==> config.mk <==
export PLATFORM = asap7
export DESIGN_NAME = mem_responder_flat
export DESIGN_NICKNAME = d
export VERILOG_FILES = /design/src/rtl/mem_responder_if.sv /design/src/rtl/mem_responder.sv /design/src/flat_wrapper.sv
export SDC_FILE = /design/constraint.sdc
export NUM_CORES = 2
export LEC_CHECK = 0
export BUFFER_PORTS_ARGS = -buffer_cell BUFx2_ASAP7_75t_R
export CORE_UTILIZATION = 34
export CORNER = TC
export DETAILED_ROUTE_END_ITERATION = 16
export PLACE_DENSITY = 0.48
export SETUP_SLACK_MARGIN = 2.0
export SYNTH_ARGS = -nofsm -noshare
export SYNTH_HDL_FRONTEND = slang
export SYNTH_SLANG_ARGS = --single-unit
export TNS_END_PERCENT = 1
==> constraint.sdc <==
# times in ps, capacitances in fF
create_clock -name clk -period 680 [get_ports clk]
set_input_delay 68 -clock clk [delete_from_list [all_inputs] [get_ports clk]]
set_output_delay 68 -clock clk [all_outputs]
set_load 1 [all_outputs]
==> src/rtl/mem_responder_if.sv <==
// mem_responder_if: request/response bus between the multicycle controller and
// the memory responder.
//   req_rd, req_wr : level requests from the controller
//   addr, wdata    : access address and write data, sampled with the request
//   rdata          : read data, valid while ready=1
//   ready          : one-cycle completion pulse
//   err            : error qualifier, valid only while ready=1
//   busy           : responder is in an access (WAIT/RESP)
// master = controller side, slave = responder side.
interface mem_responder_if #(
  parameter int DATA_W = 8,
  parameter int ADDR_W = 8
);
  logic              req_rd;
  logic              req_wr;
  logic [ADDR_W-1:0] addr;
  logic [DATA_W-1:0] wdata;
  logic [DATA_W-1:0] rdata;
  logic              ready;
  logic              err;
  logic              busy;

  modport master (
    output req_rd, req_wr, addr, wdata,
    input  rdata, ready, err, busy
  );

  modport slave (
    input  req_rd, req_wr, addr, wdata,
    output rdata, ready, err, busy
  );
endinterface

==> src/rtl/mem_responder.sv <==
// mem_responder: unified instruction/data RAM behind the multicycle controller.
// Inserts WAIT_CYCLES wait states per access and returns a one-cycle ready
// pulse with read data or an error flag. A side-band loader writes the RAM
// while the responder is idle and no request is present.
//   clk, rst : clock (rising edge), synchronous active-high reset
//   bus      : mem_responder_if.slave (req_rd/req_wr/addr/wdata in,
//              rdata/ready/err/busy out)
//   ld_en    : loader write strobe
//   ld_addr  : loader address
//   ld_data  : loader data
//
// state  | meaning
// S_IDLE | waiting for a request; loader writes accepted here
// S_WAIT | counting down wait states; bus inputs ignored
// S_RESP | ready pulse cycle; returns to S_IDLE unconditionally
module mem_responder #(
  parameter int DATA_W      = 8,
  parameter int ADDR_W      = 8,
  parameter int DEPTH       = 256,
  parameter int WAIT_CYCLES = 2
) (
  input  logic              clk,
  input  logic              rst,
  mem_responder_if.slave    bus,
  input  logic              ld_en,
  input  logic [ADDR_W-1:0] ld_addr,
  input  logic [DATA_W-1:0] ld_data
);

  localparam logic [ADDR_W:0] DEPTH_L = DEPTH[ADDR_W:0];
  localparam logic [3:0]      WAIT_L  = WAIT_CYCLES[3:0];

  typedef enum logic [1:0] {S_IDLE, S_WAIT, S_RESP} state_t;

  state_t            state;
  logic [3:0]        cnt;
  logic              rd_q;
  logic              wr_q;
  logic [ADDR_W-1:0] addr_q;
  logic [DATA_W-1:0] wdata_q;

  logic [DATA_W-1:0] mem [DEPTH];

  logic              start;
  logic              enter_resp;
  logic              acc_rd;
  logic              acc_wr;
  logic [ADDR_W-1:0] acc_addr;
  logic [DATA_W-1:0] acc_wdata;
  logic              oob;
  logic              conflict;
  logic              mem_we;
  logic [ADDR_W-1:0] mem_wa;
  logic [DATA_W-1:0] mem_wd;

  // With zero wait states RESP is entered straight from IDLE, so the access
  // fields come from the bus in IDLE and from the latched copy otherwise.
  always_comb begin
    start      = (state == S_IDLE) && (bus.req_rd || bus.req_wr);
    acc_rd     = (state == S_IDLE) ? bus.req_rd : rd_q;
    acc_wr     = (state == S_IDLE) ? bus.req_wr : wr_q;
    acc_addr   = (state == S_IDLE) ? bus.addr   : addr_q;
    acc_wdata  = (state == S_IDLE) ? bus.wdata  : wdata_q;
    enter_resp = (start && (WAIT_L == 4'd0)) || ((state == S_WAIT) && (cnt == 4'd1));
    oob        = ({1'b0, acc_addr} >= DEPTH_L);
    conflict   = acc_rd && acc_wr;

    mem_we = 1'b0;
    mem_wa = ld_addr;
    mem_wd = ld_data;
    if (enter_resp && acc_wr && !acc_rd && !oob) begin
      mem_we = 1'b1;
      mem_wa = acc_addr;
      mem_wd = acc_wdata;
    end else if ((state == S_IDLE) && !start && ld_en && ({1'b0, ld_addr} < DEPTH_L)) begin
      mem_we = 1'b1;
    end
  end

  // RAM is not reset; a write coinciding with reset is discarded.
  always_ff @(posedge clk) begin
    if (!rst && mem_we) begin
      mem[mem_wa] <= mem_wd;
    end
  end

  always_ff @(posedge clk) begin
    if (rst) begin
      state     <= S_IDLE;
      cnt       <= 4'd0;
      rd_q      <= 1'b0;
      wr_q      <= 1'b0;
      addr_q    <= '0;
      wdata_q   <= '0;
      bus.ready <= 1'b0;
      bus.err   <= 1'b0;
      bus.busy  <= 1'b0;
      bus.rdata <= '0;
    end else begin
      bus.ready <= 1'b0;
      bus.err   <= 1'b0;
      case (state)
        S_IDLE: begin
          if (start) begin
            rd_q     <= bus.req_rd;
            wr_q     <= bus.req_wr;
            addr_q   <= bus.addr;
            wdata_q  <= bus.wdata;
            cnt      <= WAIT_L;
            bus.busy <= 1'b1;
            state    <= (WAIT_L == 4'd0) ? S_RESP : S_WAIT;
          end
        end
        S_WAIT: begin
          cnt <= cnt - 4'd1;
          if (cnt == 4'd1) begin
            state <= S_RESP;
          end
        end
        S_RESP: begin
          bus.busy <= 1'b0;
          state    <= S_IDLE;
        end
        default: begin
          bus.busy <= 1'b0;
          state    <= S_IDLE;
        end
      endcase

      if (enter_resp) begin
        bus.ready <= 1'b1;
        bus.err   <= oob || conflict;
        if (oob) begin
          bus.rdata <= '0;
        end else if (acc_rd && !acc_wr) begin
          bus.rdata <= mem[acc_addr];
        end
      end
    end
  end

endmodule
==> src/flat_wrapper.sv <==
// flat-port wrapper written by rule: the top's interface ports become plain ports
module mem_responder_flat 
#(
  parameter int DATA_W      = 8,
  parameter int ADDR_W      = 8,
  parameter int DEPTH       = 256,
  parameter int WAIT_CYCLES = 2
)
  (clk, rst, ld_en, ld_addr, ld_data, bus_req_rd, bus_req_wr, bus_addr, bus_wdata, bus_rdata, bus_ready, bus_err, bus_busy);
  mem_responder_if #(.DATA_W(DATA_W), .ADDR_W(ADDR_W)) bus_i ();
  input  logic clk;
  input  logic rst;
  input  logic ld_en;
  input  logic [ADDR_W-1:0] ld_addr;
  input  logic [DATA_W-1:0] ld_data;
  input wire logic [$bits(bus_i.req_rd)-1:0] bus_req_rd;
  input wire logic [$bits(bus_i.req_wr)-1:0] bus_req_wr;
  input wire logic [$bits(bus_i.addr)-1:0] bus_addr;
  input wire logic [$bits(bus_i.wdata)-1:0] bus_wdata;
  output wire logic [$bits(bus_i.rdata)-1:0] bus_rdata;
  output wire logic [$bits(bus_i.ready)-1:0] bus_ready;
  output wire logic [$bits(bus_i.err)-1:0] bus_err;
  output wire logic [$bits(bus_i.busy)-1:0] bus_busy;
  assign bus_i.req_rd = bus_req_rd;
  assign bus_i.req_wr = bus_req_wr;
  assign bus_i.addr = bus_addr;
  assign bus_i.wdata = bus_wdata;
  assign bus_rdata = bus_i.rdata;
  assign bus_ready = bus_i.ready;
  assign bus_err = bus_i.err;
  assign bus_busy = bus_i.busy;
  mem_responder #(.DATA_W(DATA_W), .ADDR_W(ADDR_W), .DEPTH(DEPTH), .WAIT_CYCLES(WAIT_CYCLES)) u_core (.clk(clk), .rst(rst), .bus(bus_i), .ld_en(ld_en), .ld_addr(ld_addr), .ld_data(ld_data));
endmodule
==> asap7_excerpts/config.mk <==
# Some lines of asap7/config.mk
# The design's config.mk overrides what is set with ?=.
export DONT_USE_CELLS          = *x1p*_ASAP7* *xp*_ASAP7*
export DONT_USE_CELLS          += SDF* ICG*
export IO_PLACER_H             ?= M4
export IO_PLACER_V             ?= M5
export PLACE_DENSITY ?= 0.60
export MIN_ROUTING_LAYER       ?= M2
export MIN_CLK_ROUTING_LAYER   ?= M4
export MAX_ROUTING_LAYER       ?= M7
==> asap7_excerpts/tech.lef <==
# Some lines of asap7/lef/asap7_tech_1x_201209.lef
LAYER M1
  TYPE ROUTING ;
  DIRECTION VERTICAL ;
  PITCH 0.036 ;
  WIDTH 0.018 ;
END M1
LAYER M2
  TYPE ROUTING ;
  DIRECTION HORIZONTAL ;
  WIDTH 0.018 ;
  PITCH 0.045 0.036 ;
END M2
LAYER M3
  TYPE ROUTING ;
  DIRECTION VERTICAL ;
  PITCH 0.036 ;
  WIDTH 0.018 ;
END M3
LAYER M4
  TYPE ROUTING ;
  DIRECTION HORIZONTAL ;
  PITCH 0.048 ;
  WIDTH 0.024 ;
END M4
LAYER M5
  TYPE ROUTING ;
  DIRECTION VERTICAL ;
  PITCH 0.048 ;
  WIDTH 0.024 ;
END M5
LAYER M6
  TYPE ROUTING ;
  DIRECTION HORIZONTAL ;
  PITCH 0.064 ;
  WIDTH 0.032 ;
END M6
LAYER M7
  TYPE ROUTING ;
  DIRECTION VERTICAL ;
  PITCH 0.064 ;
  WIDTH 0.032 ;
  TYPE ROUTING ;
  DIRECTION VERTICAL ;
END M7
# Some lines of asap7/lef/asap7sc7p5t_28_R_1x_220121a.lef
SITE asap7sc7p5t
  CLASS CORE ;
  SIZE 0.054 BY 0.270 ;
END asap7sc7p5t
==> asap7_excerpts/setRC.tcl <==
# Some lines of asap7/setRC.tcl
# kohm/um and fF/um, for estimates until the routed wires are extracted.
set_layer_rc -layer M2 -resistance 4.62311E-02 -capacitance 1.84542E-01
set_layer_rc -layer M3 -resistance 3.63251E-02 -capacitance 1.53955E-01
set_layer_rc -layer M4 -resistance 2.03083E-02 -capacitance 1.89434E-01
set_layer_rc -layer M5 -resistance 1.93005E-02 -capacitance 1.71593E-01
set_layer_rc -layer M6 -resistance 1.18619E-02 -capacitance 1.76146E-01
set_layer_rc -layer M7 -resistance 1.25311E-02 -capacitance 1.47030E-01
set_wire_rc -signal -resistance 3.23151E-02 -capacitance 1.73323E-01
set_wire_rc -clock -resistance 5.13971E-02 -capacitance 1.44549E-01
==> asap7_excerpts/cells.lib <==
/* Parts of the Liberty data used for synthesis and timing (excerpt, values as in the source). It
   holds, for a selection of cell families, the type with the most total area after synthesis. Some
   cells of the worst setup path after synthesis are included. Delay tables are given for some arcs
   of that path. Where several tables fit an arc's edges, the slowest sets its delay; tables that
   set no delay on this path are left out. All files have the units and conditions of the first.
   Everything else is left out. */
/* asap7/lib/NLDM/asap7sc7p5t_AO_RVT_TT_nldm_211120.lib.gz */
library (asap7sc7p5t_AO_RVT_TT_nldm_211120) {
  delay_model : table_lookup;
  capacitive_load_unit (1,ff);
  leakage_power_unit : "1pW";
  time_unit : "1ps";
  voltage_unit : "1V";
  input_threshold_pct_fall : 50;
  input_threshold_pct_rise : 50;
  nom_temperature : 25;
  nom_voltage : 0.7;
  output_threshold_pct_fall : 50;
  output_threshold_pct_rise : 50;
  slew_lower_threshold_pct_fall : 10;
  slew_lower_threshold_pct_rise : 10;
  slew_upper_threshold_pct_fall : 90;
  slew_upper_threshold_pct_rise : 90;
  operating_conditions (PVT_0P7V_25C) {
    process : 1;
    temperature : 25;
    voltage : 0.7;
  }
  lu_table_template (delay_template_7x7_x1) {
    variable_1 : input_net_transition;
    variable_2 : total_output_net_capacitance;
  }
  cell (AOI22x1_ASAP7_75t_R) {
    area : 0.1458;
    pin (Y) {
      direction : output;
      function : "(!A1 * !B1) + (!A1 * !B2) + (!A2 * !B1) + (!A2 * !B2)";
      max_capacitance : 46.08;
      timing () {
        related_pin : "A1";
        timing_sense : negative_unate;
        timing_type : combinational;
        when : "(A2 * !B1 * B2)";
        cell_fall (delay_template_7x7_x1) {
          index_1 ("5, 10, 20, 40, 80, 160, 320");
          index_2 ("0.72, 1.44, 2.88, 5.76, 11.52, 23.04, 46.08");
          values ( \
            "7.95651, 10.1109, 14.3273, 22.6433, 39.0883, 71.7443, 137.02", \
            "9.10115, 11.2783, 15.5261, 23.882, 40.3379, 73.0052, 138.259", \
            "10.8789, 13.3839, 17.9041, 26.2946, 42.8086, 75.345, 140.655", \
            "13.5818, 16.5979, 21.8765, 31.0413, 47.6281, 80.3116, 145.644", \
            "17.251, 21.2281, 27.7855, 38.6413, 57.0949, 89.8961, 155.183", \
            "21.8957, 27.2972, 36.0388, 50.0609, 72.1924, 108.816, 174.858", \
            "27.2267, 34.4821, 46.2901, 65.1644, 93.8909, 138.649, 212.857" \
          );
        }
      }
    }
    pin (A1) {
      direction : input;
      capacitance : 1.07125;
    }
    pin (A2) {
      direction : input;
      capacitance : 1.20547;
    }
    pin (B1) {
      direction : input;
      capacitance : 0.977455;
    }
    pin (B2) {
      direction : input;
      capacitance : 1.12135;
    }
  }
}
/* asap7/lib/NLDM/asap7sc7p5t_OA_RVT_TT_nldm_211120.lib.gz */
library (asap7sc7p5t_OA_RVT_TT_nldm_211120) {
  lu_table_template (delay_template_7x7_x1) {
    variable_1 : input_net_transition;
    variable_2 : total_output_net_capacitance;
  }
  cell (OA21x2_ASAP7_75t_R) {
    area : 0.10206;
    leakage_power () {
      value : 177.822;
    }
    pin (Y) {
      direction : output;
      function : "(A1 * B) + (A2 * B)";
      max_capacitance : 92.16;
      timing () {
        related_pin : "B";
        timing_sense : positive_unate;
        timing_type : combinational;
        when : "(A1 * !A2)";
        cell_rise (delay_template_7x7_x1) {
          index_1 ("5, 10, 20, 40, 80, 160, 320");
          index_2 ("1.44, 2.88, 5.76, 11.52, 23.04, 46.08, 92.16");
          values ( \
            "21.7928, 25.4705, 31.8497, 43.6419, 66.6094, 112.272, 203.448", \
            "22.9436, 26.6196, 33.0126, 44.8115, 67.7867, 113.45, 204.626", \
            "25.2324, 28.9025, 35.2839, 47.0827, 70.0692, 115.737, 206.917", \
            "29.2952, 33.0099, 39.4472, 51.2875, 74.2873, 119.955, 211.137", \
            "35.3927, 39.2085, 45.718, 57.6294, 80.7269, 126.425, 217.599", \
            "43.9124, 47.909, 54.5765, 66.5786, 89.7647, 135.739, 226.766", \
            "55.1543, 59.5648, 66.5564, 78.8002, 101.9, 147.681, 239.123" \
          );
        }
      }
    }
    pin (A1) {
      direction : input;
      capacitance : 0.554684;
    }
    pin (A2) {
      direction : input;
      capacitance : 0.584891;
    }
    pin (B) {
      direction : input;
      capacitance : 0.572654;
    }
  }
}
/* asap7/lib/NLDM/asap7sc7p5t_SEQ_RVT_TT_nldm_220123.lib */
library (asap7sc7p5t_SEQ_RVT_TT_nldm_220123) {
  cell (DFFHQNx1_ASAP7_75t_R) {
    area : 0.2916;
    leakage_power () {
      value : 229.737;
    }
    pin (QN) {
      direction : output;
      function : "IQN";
      max_capacitance : 46.08;
    }
    pin (CLK) {
      direction : input;
      capacitance : 0.474736;
    }
    pin (D) {
      direction : input;
      capacitance : 0.558822;
    }
    ff (IQN,IQNN) {
      clocked_on : "CLK";
      next_state : "!D";
    }
  }
}
/* asap7/lib/NLDM/asap7sc7p5t_SIMPLE_RVT_TT_nldm_211120.lib.gz */
library (asap7sc7p5t_SIMPLE_RVT_TT_nldm_211120) {
  lu_table_template (delay_template_7x7_x1) {
    variable_1 : input_net_transition;
    variable_2 : total_output_net_capacitance;
  }
  cell (NAND2x1_ASAP7_75t_R) {
    area : 0.08748;
    leakage_power () {
      value : 91.2355;
    }
    pin (Y) {
      direction : output;
      function : "(!A) + (!B)";
      max_capacitance : 46.08;
    }
    pin (A) {
      direction : input;
      capacitance : 0.990183;
    }
    pin (B) {
      direction : input;
      capacitance : 0.990331;
    }
  }
  cell (OR2x2_ASAP7_75t_R) {
    area : 0.08748;
    pin (Y) {
      direction : output;
      function : "(A) + (B)";
      max_capacitance : 92.16;
      timing () {
        related_pin : "A";
        timing_sense : positive_unate;
        timing_type : combinational;
        cell_fall (delay_template_7x7_x1) {
          index_1 ("5, 10, 20, 40, 80, 160, 320");
          index_2 ("1.44, 2.88, 5.76, 11.52, 23.04, 46.08, 92.16");
          values ( \
            "23.2918, 26.7255, 32.4017, 42.4112, 61.4513, 99.0137, 173.956", \
            "24.6665, 28.09, 33.7801, 43.8243, 62.8844, 100.444, 175.38", \
            "27.2694, 30.695, 36.3814, 46.4346, 65.4767, 103.042, 177.969", \
            "31.9169, 35.3714, 41.1203, 51.1075, 70.1353, 107.706, 182.579", \
            "38.7276, 42.3863, 48.3044, 58.5858, 77.6791, 115.239, 190.132", \
            "48.0485, 51.9842, 58.2556, 68.774, 88.0652, 125.72, 200.74", \
            "60.8858, 65.2665, 72.0401, 82.9915, 102.564, 140.017, 214.952" \
          );
        }
      }
    }
    pin (A) {
      direction : input;
      capacitance : 0.506717;
    }
    pin (B) {
      direction : input;
      capacitance : 0.520764;
    }
  }
}
The excerpt's cells in the synthesized netlist --
Instances and area:
- DFFHQNx1 | number 2083, total area 607.403 um2
- OA21x2 | number 2133, total area 217.694 um2
- NAND2x1 | number 2407, total area 210.564 um2
- OR2x2 | number 210, total area 18.371 um2
- AOI22x1 | number 11, total area 1.604 um2
- other types (35) | number 4303, total area 421.100 um2
- total | number 11147, total area 1476.735 um2

Cell delays on the worst setup path before layout --
No wires, ideal clock.
Start of the path: path type flip-flop to flip-flop, clock arrival at the launching flip-flop 0.0 ps
Arcs:
- DFFHQNx1 | arc CLK -> QN, edges rise -> rise, input transition 0.0 ps, fanout 7, load 4.34 fF, cell delay 64.7 ps
- NAND2x1 | arc A -> Y, edges rise -> fall, input transition 49.1 ps, fanout 1, load 0.51 fF, cell delay 12.9 ps
- OR5x1 | arc E -> Y, edges fall -> fall, input transition 13.9 ps, fanout 1, load 0.63 fF, cell delay 46.7 ps
- BUFx3 | arc A -> Y, edges fall -> fall, input transition 15.5 ps, fanout 8, load 6.26 fF, cell delay 26.9 ps
- NOR2x1 | arc A -> Y, edges fall -> rise, input transition 18.6 ps, fanout 2, load 1.19 fF, cell delay 15.2 ps
- BUFx3 | arc A -> Y, edges rise -> rise, input transition 20.1 ps, fanout 10, load 7.70 fF, cell delay 29.6 ps
- AOI22x1 | arc A1 -> Y, edges rise -> fall, input transition 26.7 ps, fanout 3, load 2.38 fF, cell delay 17.6 ps
- OR3x1 | arc B -> Y, edges fall -> fall, input transition 25.1 ps, fanout 4, load 2.09 fF, cell delay 38.4 ps
- AO21x1 | arc B -> Y, edges fall -> fall, input transition 21.1 ps, fanout 7, load 3.57 fF, cell delay 35.5 ps
- BUFx2 | arc A -> Y, edges fall -> fall, input transition 28.2 ps, fanout 10, load 5.07 fF, cell delay 33.5 ps
- OR2x2 | arc A -> Y, edges fall -> fall, input transition 21.7 ps, fanout 1, load 0.63 fF, cell delay 25.7 ps
- BUFx3 | arc A -> Y, edges fall -> fall, input transition 8.6 ps, fanout 7, load 6.57 fF, cell delay 24.8 ps
- BUFx3 | arc A -> Y, edges fall -> fall, input transition 19.2 ps, fanout 10, load 6.63 fF, cell delay 28.7 ps
- NAND2x1 | arc B -> Y, edges fall -> rise, input transition 19.4 ps, fanout 1, load 0.57 fF, cell delay 12.4 ps
- OA21x2 | arc B -> Y, edges rise -> rise, input transition 16.1 ps, fanout 1, load 0.56 fF, cell delay 22.1 ps
End of the path: arrival time 434.7 ps, required time 662.0 ps, slack 227.3 ps

==> flow_metrics.tcl <==
set metrics [dict create \
    tightest_slew_ps 267 \
    leakagePower_nw 1550 \
    r2r_end "u_core.bus.rdata[2]" \
    period_minus_slack_ps 674 \
    power_frac_comb_pct 15.9 \
    first_pass_iters 4 \
    via_per_inst 9.45 \
    p_int_mw 6.28 \
    die_y_um 67.9 \
    grt_max_degree 129 \
    post_drt_wl_per_cell_um 4.16 \
    ys_seq_area_share_pct 41.1 \
    hold_start "ld_data[0]" \
    hold_viol_final 0 \
    power_switching_mw 2.32 \
    yosysWarnings 1 \
    critical_path_class "reg2reg" \
    synthesis.nets 11200 \
    final_cells 11300 \
    start_util_pct 34.2 \
    slowest_stage "AO221x2" \
    crit_chain "NAND2x2 -> NAND2x2 -> AO221x2 -> BUFx6f -> BUFx3 -> OA33x2 -> OA211x2 -> AOI22x1 -> AND4x1 -> OR4x1 -> AND4x1" \
    dp_hpwl_um 29600 \
    outcome "complete, no violations" \
    start_kind "flip-flop" \
    cts.repair.resized 0 \
    crit_arrival_ps 792 \
    mostFrequentLayoutCell "NAND2x1" \
    power_density_mw_per_mm2 5670 \
    cts.sinks 2083 \
    grtUsageTotal_pct 11.6 \
    seq_power_share_pct 43.0 \
    finalWorstSetupSlack_ps 5.61 \
    area_delta_synth_final_pct 2.64 \
    io_pins 48 \
    die_w_um 67.9 \
    syn_avg_cell_area_um2 0.132 \
    die-area_mm2 0.00461 \
    synth_cells 11100 \
    drive_above_1_share_pct 31.8 \
    swShare_pct 27.0 \
    gp_congestion 0.586 \
    required_ps 798 \
    cts_inserted_buffers 122 \
    diodes 0 \
    reg2reg_from "u_core.state[0]" \
    num_vias 107000 \
    clk_pin_slew_ps 17 \
    rows 243 \
    clkLatencyLatePin_ps 137 \
    maxSlewHeadroom_pct 16.7 \
    final_area_mm2 0.00152 \
    cp_top_family "simple AND/OR/NAND/NOR gates" \
    overflow 0 \
    fp.coreArea_mm2 0.00432 \
    hold_slack_ps 31.3 \
    io_buffers 47 \
    reg2reg_setup_slack_ps 6 \
    grt_pass1_wl_um 64100 \
    slew_violations 0 \
    cts-root-buf "BUFx16f" \
    drcViolationCount 0 \
    synth_area_mm2 0.00148 \
    clkPwrFrac_pct 41.1 \
    dpl_cell_area_mm2 0.00144 \
    drt_wl_total_um 47000 \
    holdPathEnd "u_core.mem[65][0]" \
    setup_viol 0 \
    place_ws_ps 21.8 \
    r2r_cells 11 \
    cp_max_fo 18 \
    peakVddDrop_v 0.00306 \
    drtIter0Drc 2011 \
    synth_seq_cells 2083 \
    layout.nets 10500 \
    crit_path_max_incr_delay_ps 85 \
    rsz0062_at_grt "yes" \
    htree_num_levels 3 \
    ant_nets 0 \
    drv_cap 0 \
    cts_tree "done" \
    whs_path_depth 4 \
    skew_ps 17.1 \
    fill_cells 19300 \
    setup_tns_ps 0 \
    synthDistinctLibCells 40 \
    cts_buffer_depth 4 \
    crit_path_end_kind "flip-flop" \
    grt_pass1_vias 87500 \
    fmax_mhz 1480 \
    min_path_type "in2reg" \
    dp_cells 11000 \
    cp_num_buf_inv 2 \
    period_share_pct 99.2 \
    layout_common_cells "NAND2x1, OA21x2, DFFHQNx1" \
]
-- logic make-up after synthesis --
group                  synth area share, %
AOI/OAI and AO/OA                     26.9
DFF                                   41.1
and+or+nand+nor                       24.8
buffers and inverters                 7.23
-- through the flow --
step,utilization (%),power (mW)
after global routing,35.1,8.76
after floorplan,-,4.78
after global placement,33.4,5.16
final,35.1,8.60
after CTS,35.1,8.61
after detailed placement,33.4,5.15
-- synth_stat cells (all sizes together) --
master  instances  area, um^2
AND2           49        4.40
AND3          951        83.2
AND4           39        3.98
AND5            1       0.117
AO21          338        29.6
AO211           2       0.467
AO22            3       0.394
AO221          41        5.98
AO31           22        5.13
AO32           75        8.75
AO33           32        4.67
AOI21          96        11.2
AOI211        297        52.0
AOI22          11        1.60
BUF          1243        98.0
DFFHQN       2083         607
INV           201        8.79
NAND2        2413         211
NAND3           2       0.321
NOR2           20        1.75
NOR3           13        2.08
OA21         2133         218
OA211         183        21.3
OA22            9        1.31
OA221           1       0.233
OA31           16        3.50
OA33           16        2.33
OAI21         111        12.9
OAI22         122        17.8
OR2           211        18.5
OR3           200        17.5
OR4           174        17.8
OR5            39        4.55
-- timing repair --
item / 4_1_cts / 5_1_grt
endpoints found under the setup margin: 0 / 3
setup buffers: 0 / 3
hold endpoints to repair: 29 / 0
hold buffers: 67 / 0
-- registers in the layout, summed over array words and instances, names as in the netlist --
name	flops
u_core.addr_q	8
u_core.bus.busy	1
u_core.bus.err	1
u_core.bus.rdata	8
u_core.bus.ready	1
u_core.cnt	4
u_core.mem	2048
u_core.rd_q	1
u_core.state	2
u_core.wdata_q	8
u_core.wr_q	1
-- power groups by stage --
stage	Sequential (mW)	Combinational, mW	Clock, mW
2_1_floorplan	3.81	0.968	0
3_3_place_gp	3.82	1.34	0
3_5_place_dp	3.82	1.34	0
4_1_cts	3.70	1.35	3.56
5_1_grt	3.69	1.40	3.67
6_report	3.70	1.36	3.54
-- tightest hold or removal path, cell delays in order --
cell,delay (ps)
BUFx2,15
BUFx2,17
AO21x2,41
OA21x2,33
-- layer usage --
layer  routed length, um  GRT usage (%)  vias up
M4                  4420           3.09      448
M5                   731           1.28       10
M6                    12        0.00397        2
M1                     -              -    37000
M7                     1        0.00356        -
M3                 22100           23.2     6536
M2                 19700           29.1    62800
-- cell type report --
type                            count  area [um^2]  area share (%)
Multi-Input combinational cell   7620          763            50.3
Clock buffer                      202         66.2            4.37
Clock inverter                     20         2.71           0.179
Sequential cell                  2083          607            40.1
Timing Repair Buffer              441         46.5            3.07
Tap cell                          731         21.3            1.41
Inverter                          201         8.85           0.584
-- worst max-delay path by stage --
stage / endpoint / cells past startpoint / slack [ps] / start
floorplan: u_core.mem[215][5] / 14 / 227 / u_core.cnt[1]
global placement: u_core.bus.rdata[4] / 12 / 23 / bus_addr[1]
detailed placement: u_core.bus.rdata[4] / 12 / 22 / bus_addr[1]
CTS: u_core.bus.rdata[4] / 10 / 23 / u_core.state[0]
global route: u_core.bus.rdata[2] / 11 / 1 / u_core.state[0]
finish: u_core.bus.rdata[2] / 11 / 6 / u_core.state[0]
Note: power is estimated with default switching activity, not from simulation.
